--- src/rtl/wb_regfile_pkg.sv ---
// Shared core package: datapath width, register count and the RV32I load
// funct3 encodings used by the writeback stage and the pipeline registers.
package wb_regfile_pkg;

    localparam int unsigned XLEN = 32;
    localparam int unsigned NREG = 32;
    localparam int unsigned REGW = $clog2(NREG);

    // RV32I load funct3 encodings; 011, 110 and 111 are unused and read as LW.
    typedef enum logic [2:0] {
        LB  = 3'b000,
        LH  = 3'b001,
        LW  = 3'b010,
        LBU = 3'b100,
        LHU = 3'b101
    } load_funct3_e;

endpackage

--- src/rtl/wb_regfile_load_formatter.sv ---
// load_formatter: purely combinational load-data formatter.
//   word     - raw aligned memory word
//   funct3   - RV32I load type
//   byte_off - load address bits [1:0]
//   value    - sign/zero-extended load result
// Halfword loads use byte_off[1] only; misalignment is not trapped here.
module load_formatter
    import wb_regfile_pkg::*;
(
    input  logic [XLEN-1:0] word,
    input  logic [2:0]      funct3,
    input  logic [1:0]      byte_off,
    output logic [XLEN-1:0] value
);

    logic [7:0]  byte_sel;
    logic [15:0] half_sel;

    always_comb begin
        byte_sel = word[{byte_off, 3'b000} +: 8];
        half_sel = byte_off[1] ? word[31:16] : word[15:0];
        case (funct3)
            LB:      value = {{24{byte_sel[7]}}, byte_sel};
            LH:      value = {{16{half_sel[15]}}, half_sel};
            LBU:     value = {24'd0, byte_sel};
            LHU:     value = {16'd0, half_sel};
            default: value = word;
        endcase
    end

endmodule

--- src/rtl/wb_regfile.sv ---
// wb_regfile: writeback stage with the integer register file and the
// retired-instruction counter.
//   clk, rst        - rising-edge clock, synchronous active-high reset
//   en              - stage enable; 0 stalls (no writes, no retire, no bypass)
//   wb_data_in      - ALU result or raw memory word
//   wb_sel          - 1 selects formatted load data, 0 the ALU result
//   reg_we, rd      - register write request and destination
//   load_funct3     - load type; byte_off - load address bits [1:0]
//   retire_valid    - an instruction retires this cycle
//   rs1/rs2_addr    - read indices; rs1/rs2_data - combinational read data
//   wb_value        - formatted value presented for write this cycle
//   instret         - 64-bit retired-instruction counter
module wb_regfile
    import wb_regfile_pkg::*;
(
    input  logic            clk,
    input  logic            rst,
    input  logic            en,
    input  logic [XLEN-1:0] wb_data_in,
    input  logic            wb_sel,
    input  logic            reg_we,
    input  logic [REGW-1:0] rd,
    input  logic [2:0]      load_funct3,
    input  logic [1:0]      byte_off,
    input  logic            retire_valid,
    input  logic [REGW-1:0] rs1_addr,
    input  logic [REGW-1:0] rs2_addr,
    output logic [XLEN-1:0] rs1_data,
    output logic [XLEN-1:0] rs2_data,
    output logic [XLEN-1:0] wb_value,
    output logic [63:0]     instret
);

    logic [XLEN-1:0] regs [NREG];
    logic [63:0]     instret_q;
    logic [XLEN-1:0] load_value;
    logic            wr_active;

    load_formatter u_fmt (
        .word     (wb_data_in),
        .funct3   (load_funct3),
        .byte_off (byte_off),
        .value    (load_value)
    );

    assign wb_value  = wb_sel ? load_value : wb_data_in;
    assign wr_active = en && reg_we && (rd != '0);
    assign instret   = instret_q;

    always_ff @(posedge clk) begin
        if (rst) begin
            for (int unsigned i = 0; i < NREG; i++) begin
                regs[i] <= '0;
            end
            instret_q <= '0;
        end else if (en) begin
            if (wr_active) begin
                regs[rd] <= wb_value;
            end
            if (retire_valid) begin
                instret_q <= instret_q + 64'd1;
            end
        end
    end

    // x0 is forced to zero on read; the bypass never triggers for rd=0.
    always_comb begin
        if (rs1_addr == '0)
            rs1_data = '0;
        else if (wr_active && (rs1_addr == rd))
            rs1_data = wb_value;
        else
            rs1_data = regs[rs1_addr];

        if (rs2_addr == '0)
            rs2_data = '0;
        else if (wr_active && (rs2_addr == rd))
            rs2_data = wb_value;
        else
            rs2_data = regs[rs2_addr];
    end

endmodule

--- config.mk ---
export PLATFORM = asap7
export DESIGN_NAME = wb_regfile
export DESIGN_NICKNAME = d
export VERILOG_FILES = /design/src/rtl/wb_regfile_pkg.sv /design/src/rtl/wb_regfile_load_formatter.sv /design/src/rtl/wb_regfile.sv
export SDC_FILE = /design/constraint.sdc
export NUM_CORES = 2
export LEC_CHECK = 0
export BUFFER_PORTS_ARGS = -buffer_cell BUFx2_ASAP7_75t_R
export CORE_ASPECT_RATIO = 0.5
export CORE_UTILIZATION = 57
export CORNER = WC
export CTS_CLUSTER_SIZE = 30
export DETAILED_ROUTE_END_ITERATION = 7
export GPL_TIMING_DRIVEN = 0
export PLACE_DENSITY = 0.79
export SYNTH_ARGS = -nofsm -noshare
export SYNTH_HDL_FRONTEND = slang
export SYNTH_SLANG_ARGS = --single-unit
--- constraint.sdc ---
# times in ps, capacitances in fF
create_clock -name clk -period 632 [get_ports clk]
set_clock_uncertainty 5 [all_clocks]
set_input_delay 126.4 -clock clk [delete_from_list [all_inputs] [get_ports clk]]
set_output_delay 126.4 -clock clk [all_outputs]
set_load 2 [all_outputs]
# Word-level counts from Yosys, hierarchy flattened
# Memories as Yosys holds them, arrays and structs flattened.
# Index checks and enable logic that the tools add are counted.
[totals]
reg_bits = 64
ramBits = 1024
inputBits = 58
out_inout_bits = 160
elab_cells = 35
memories = 1
[classes]
n_addsub = 1
eq_ne = 5
n_shift = 1
n_mux = 16
n_reduce_logical = 10
[memory_table]
columns = ["memory", "words", "width", "rd", "rd_ports_with_merged_regs", "wr", "line", "text"]
rows = [
  ["regs", 32, 32, 2, 0, 32, "wb_regfile.sv:34", "logic [XLEN-1:0] regs [NREG];"],
]
[ops]
columns = ["operator", "n"]
rows = [
  ["2-to-1 mux 32 bit", 6],
  ["one-hot mux 32 bit (4 select lines)", 1],
  ["adder 64 x 1 -> 64 bit, second input constant", 1],
  ["OR reduction 32 bit", 1],
  ["indexed part select 32 x 6 -> 8 bit", 1],
  ["2-to-1 mux 16 bit", 1],
  ["== test 5 bit", 2],
  ["zero test 5 bit", 2],
  ["2-to-1 mux 1 bit", 7],
  ["== test 3 bit, second input constant", 2],
  ["2-to-1 mux 5 bit", 1],
  ["nonzero test 5 bit", 1],
  ["logical AND 1 bit", 4],
  ["== test 3 x 1 -> 1 bit, second input constant", 1],
  ["zero test 3 bit", 1],
  ["AND reduction 2 bit", 1],
]

# Logic depth before layout (Yosys ltp)
[logic_depth]
ltp_word = 8
mapped_depth = 12
depth_no_buf = 7

# Cells and area by module
# Synthesis repeated with hierarchy kept, for this count alone.
[hier_totals]
hier_cells = 7743
hier_area_um2 = 936.328
[modules_own_cells]
columns = ["mod", "n_inst", "cells_per_inst", "area_per_inst_um2", "seq_area_each_um2"]
rows = [
  ["wb_regfile", 1, 7641, 925.888, 307.930],
  ["load_formatter", 1, 102, 10.439, 0.000],
]

# Least setup slack after synthesis
# No wires, ideal clock.
[synth_path]
path_kind = "input-to-output"
start = "input rs2_addr[1]"
end = "output rs2_data[29]"
arrival_ps = 549.0
setup_slack_ps = -48.4
path_stages = 8
n_path_buf = 4
path_cell_list = "BUFx2 BUFx2 BUFx2 BUFx2 OA211x2 OA33x2 AO33x2 AO21x1"
[synth_between]
elab_chain_cells = 4
word_cells_on_any_way = 6
classes_between = "eq/ne (1); mux (2); reduce/logical (2); memory (1)"
[synth_rtl]
columns = ["item", "line", "text"]
rows = [
  ["start: declaration", "wb_regfile.sv:27", "input logic [REGW-1:0] rs2_addr,"],
  ["branches (longest 3 deep; another with memory (32 x 32 bit))", "-", ""],
  ["2-to-1 mux 32 bit (*)", "wb_regfile.sv:75", "if (rs2_addr == '0)"],
  ["end: declaration", "wb_regfile.sv:29", "output logic [XLEN-1:0] rs2_data,"],
]
# Every way passes the cells marked *.

# Final worst setup path
[layout_path]
start = "input rs1_addr[0]"
end = "output rs1_data[20]"
[layout_between]
elab_chain_cells = 4
word_cells_on_any_way = 6
classes_between = "eq/ne (1); mux (2); reduce/logical (2); memory (1)"
[layout_rtl]
columns = ["item", "line", "text"]
rows = [
  ["start: declaration", "wb_regfile.sv:26", "input logic [REGW-1:0] rs1_addr,"],
  ["branches (longest 3 deep; another with memory (32 x 32 bit))", "-", ""],
  ["2-to-1 mux 32 bit (*)", "wb_regfile.sv:68", "if (rs1_addr == '0)"],
  ["end: declaration", "wb_regfile.sv:28", "output logic [XLEN-1:0] rs1_data,"],
]
# Marked as above.

==> results.ini <==
[run_status]
outcome = complete, but fails checks
failed_checks = negative setup slack

[sta]
slew_viol_final = 0
worst_pin_slew_ps = 271
fin_crit_ps = 759
setup_viol = 82
fin_ws_ps = -127
hold_viol = 0
post-route-period-util = 1.20
max_freq_mhz = 1320
max_slew_margin = 0.152
rsz0062_at_grt = yes
hold_slack_ps = 57.3

[critical_path]
crit_slowest_cell = OR4x1
crit_chain = BUFx12f -> BUFx12f -> BUFx12f -> BUFx12f -> BUFx12f -> BUFx12f -> OA211x2 -> OR4x1 -> AOI22x1 -> AOI22x1 -> BUFx3
slowest_delay_ps = 89
criticalPathCategory = input port to output pin
critPathMostFrequentCell = BUFx12f
crit_fanout = 8
path_delay_family = buffers and inverters
critical_path_buf_inv_count = 7
cp.arrival_ps = 628
cp.required_ps = 501
endpoint_kind = output pin
cp-start-kind = input port

[final_layout]
drive_gt1_frac = 0.338
stdcell_count = 8464
diodes = 0
layout.nets = 8164
multi_input_area_sq_um = 523
syn2layout_area_growth_pct = 12.6
ff_latch_area_sq_um = 308
fin_area_sq_um = 1040
fill_cells = 8077

[cts]
clk_path_buf_depth = 3
numCtsBuffers = 52
clk_pin_slew_ps = 23
clk_latency_ps = 141
cts-htree-levels = 2
tritoncts = done
root_buffer = BUFx16f
cts_num_sinks = 1056

[pwr]
ir_worst_vdd_uv = 2750
power.density_nw_per_um2 = 3610
power_mw = 3.75
p_leak_nw = 14700

[run]
cap_violations = 0

[die]
rows = 104
core_sq_um = 1600
initial_core_util = 0.577
io_pins = 218
die_width_microns = 58.8
die_height_microns = 30.4
floorplan.die_area_sq_um = 1790

[grt]
grt_pass1_wl_microns = 56200
grt_max_degree = 28
grt_pass1_vias = 73200
grt_overflow = 0
globalRouteTotalUtil = 0.277

[synth]
async_reset_ff_frac = 0
netlist_top_cells_area = DFFHQNx1 (33%), OAI21x1 (12%), OR3x1 (10%)
syn_area_sq_um = 921
synth_seq_area_share = 0.334
yosysWarnings = 1
syn_inst = 7656
synth_nets = 7714
synth_top_area_cell = DFFHQNx1
synth_common_cells = OR3x1 (1,088), DFFHQNx1 (1,056), OAI21x1 (956)
yosys_most_used_dff = DFFHQNx1
ys_seq_elements = 1056
syn_area_per_cell_sq_um = 0.120
yosys.cell_count.top_type = OR3x1
ys_types = 36
synth_top_area_share = 0.334

[placement]
place_inst = 8177
pre_cts_ws_ps = -284
io_buffers = 207
place_area_sq_um = 949
dpl.hpwl_microns = 32400
place_congestion = 0.866

[route]
m3_length_microns = 16500
wl_m4_microns = 11300
via_per_inst = 10.9
post-route-drc-count = 0
antenna_left = 0
drt-m2-wl_microns = 9740
drt-total-wl_microns = 43800
drtPass1Iterations = 6
post_drt_wl_per_cell_microns = 5.18
drt_iter0_drc = 4276
routed-via-count = 92500

[worst_hold_path]
min_path_type = input port to register

state kept, by name, summed over array words and instances (netlist names):
register	cells
instret	64
regs	992
layer usage:
metal	vias up	part of all wire	track usage
M6	74	0.037	0.0380
M5	1014	0.10	0.161
M7	-	0.0026	0.00112
M1	27800	-	-
M4	4165	0.26	0.259
M3	13600	0.38	0.456
M2	45800	0.22	0.495
path summary, 6_finish.rpt:
| path | startpoint | end | slack, ps | cells after the start |
|---|---|---|---|---|
| max | rs1_addr[0] | rs1_data[20] | -127 | 11 |
| min | retire_valid | instret[0]$_SDFFE_PP0P_ | 57 | 4 |
| max reg2reg | instret[6]$_SDFFE_PP0P_ | instret[35]$_SDFFE_PP0P_ | 49 | 7 |
| min reg2reg | regs[17][0]$_SDFFCE_PN0P_ | regs[17][0]$_SDFFCE_PN0P_ | 88 | 2 |
worst min-delay path: cells and delay by family:
family | cells | cell delay (ps)
simple gates | 3 | 70
buf+inv | 1 | 23
cells in the final DEF (no fill, tap or decap), types with 79 or more instances in the layout:
cell and count:
NOR2x1 79, BUFx3 144, OAI21x1 956, AND2x2 231
INVx1 654, OA21x2 114, OA33x2 97, BUFx12f 141
NAND2x1 783, OA211x2 725, BUFx4f 82, OR3x1 1084
AND3x1 110, AO21x1 347, BUFx6f 165, DFFHQNx1 1056
BUFx2 733
cell families (layout without fill, tap and decap cells):
kind of cell / after synthesis / count (layout) / synth area share
buffers and inverters: 1548 / 2042 / 0.101
xor gates and xnor gates: 56 / 56 / 0.00975
DFF: 1056 / 1056 / 0.334
and+or+nand+nor: 2480 / 2480 / 0.238
AOI/OAI and AO/OA: 2516 / 2516 / 0.317
layout make-up:
cell class	count	share of cell area
Multi-Input combinational cell	5052	0.505
Sequential cell	1056	0.297
Buffer	827	0.0867
Timing Repair Buffer	426	0.0440
Inverter	691	0.0298
Clock buffer	82	0.0271
Tap cell	314	0.00883
Clock inverter	16	0.00172
stage by stage:
stage,utilization,setup TNS (ps)
2_1_floorplan,-,-60.0
3_3_place_gp,0.595,-28382
3_5_place_dp,0.595,-28809
4_1_cts,0.646,-4903
5_1_grt,0.650,-5081
6_report,0.650,-5703
repair_timing:
item                       in CTS  in global routing
hold buffers                    0                  0
gates resized for setup      1055                109
setup endpoints to repair      93                 91
cloned                         30                  2
hold endpoints to repair        0                  0
setup buffers                 161                 31
pin swaps                     154                 80
power by group:
group | switching, mW | internal, mW | total (mW)
Clock | 0.591 | 0.791 | 1.38
Combinational | 0.478 | 0.298 | 0.787
Sequential | 0.00625 | 1.57 | 1.58
Total | 1.08 | 2.66 | 3.75
No activity file was read; power rests on OpenSTA's default activity.
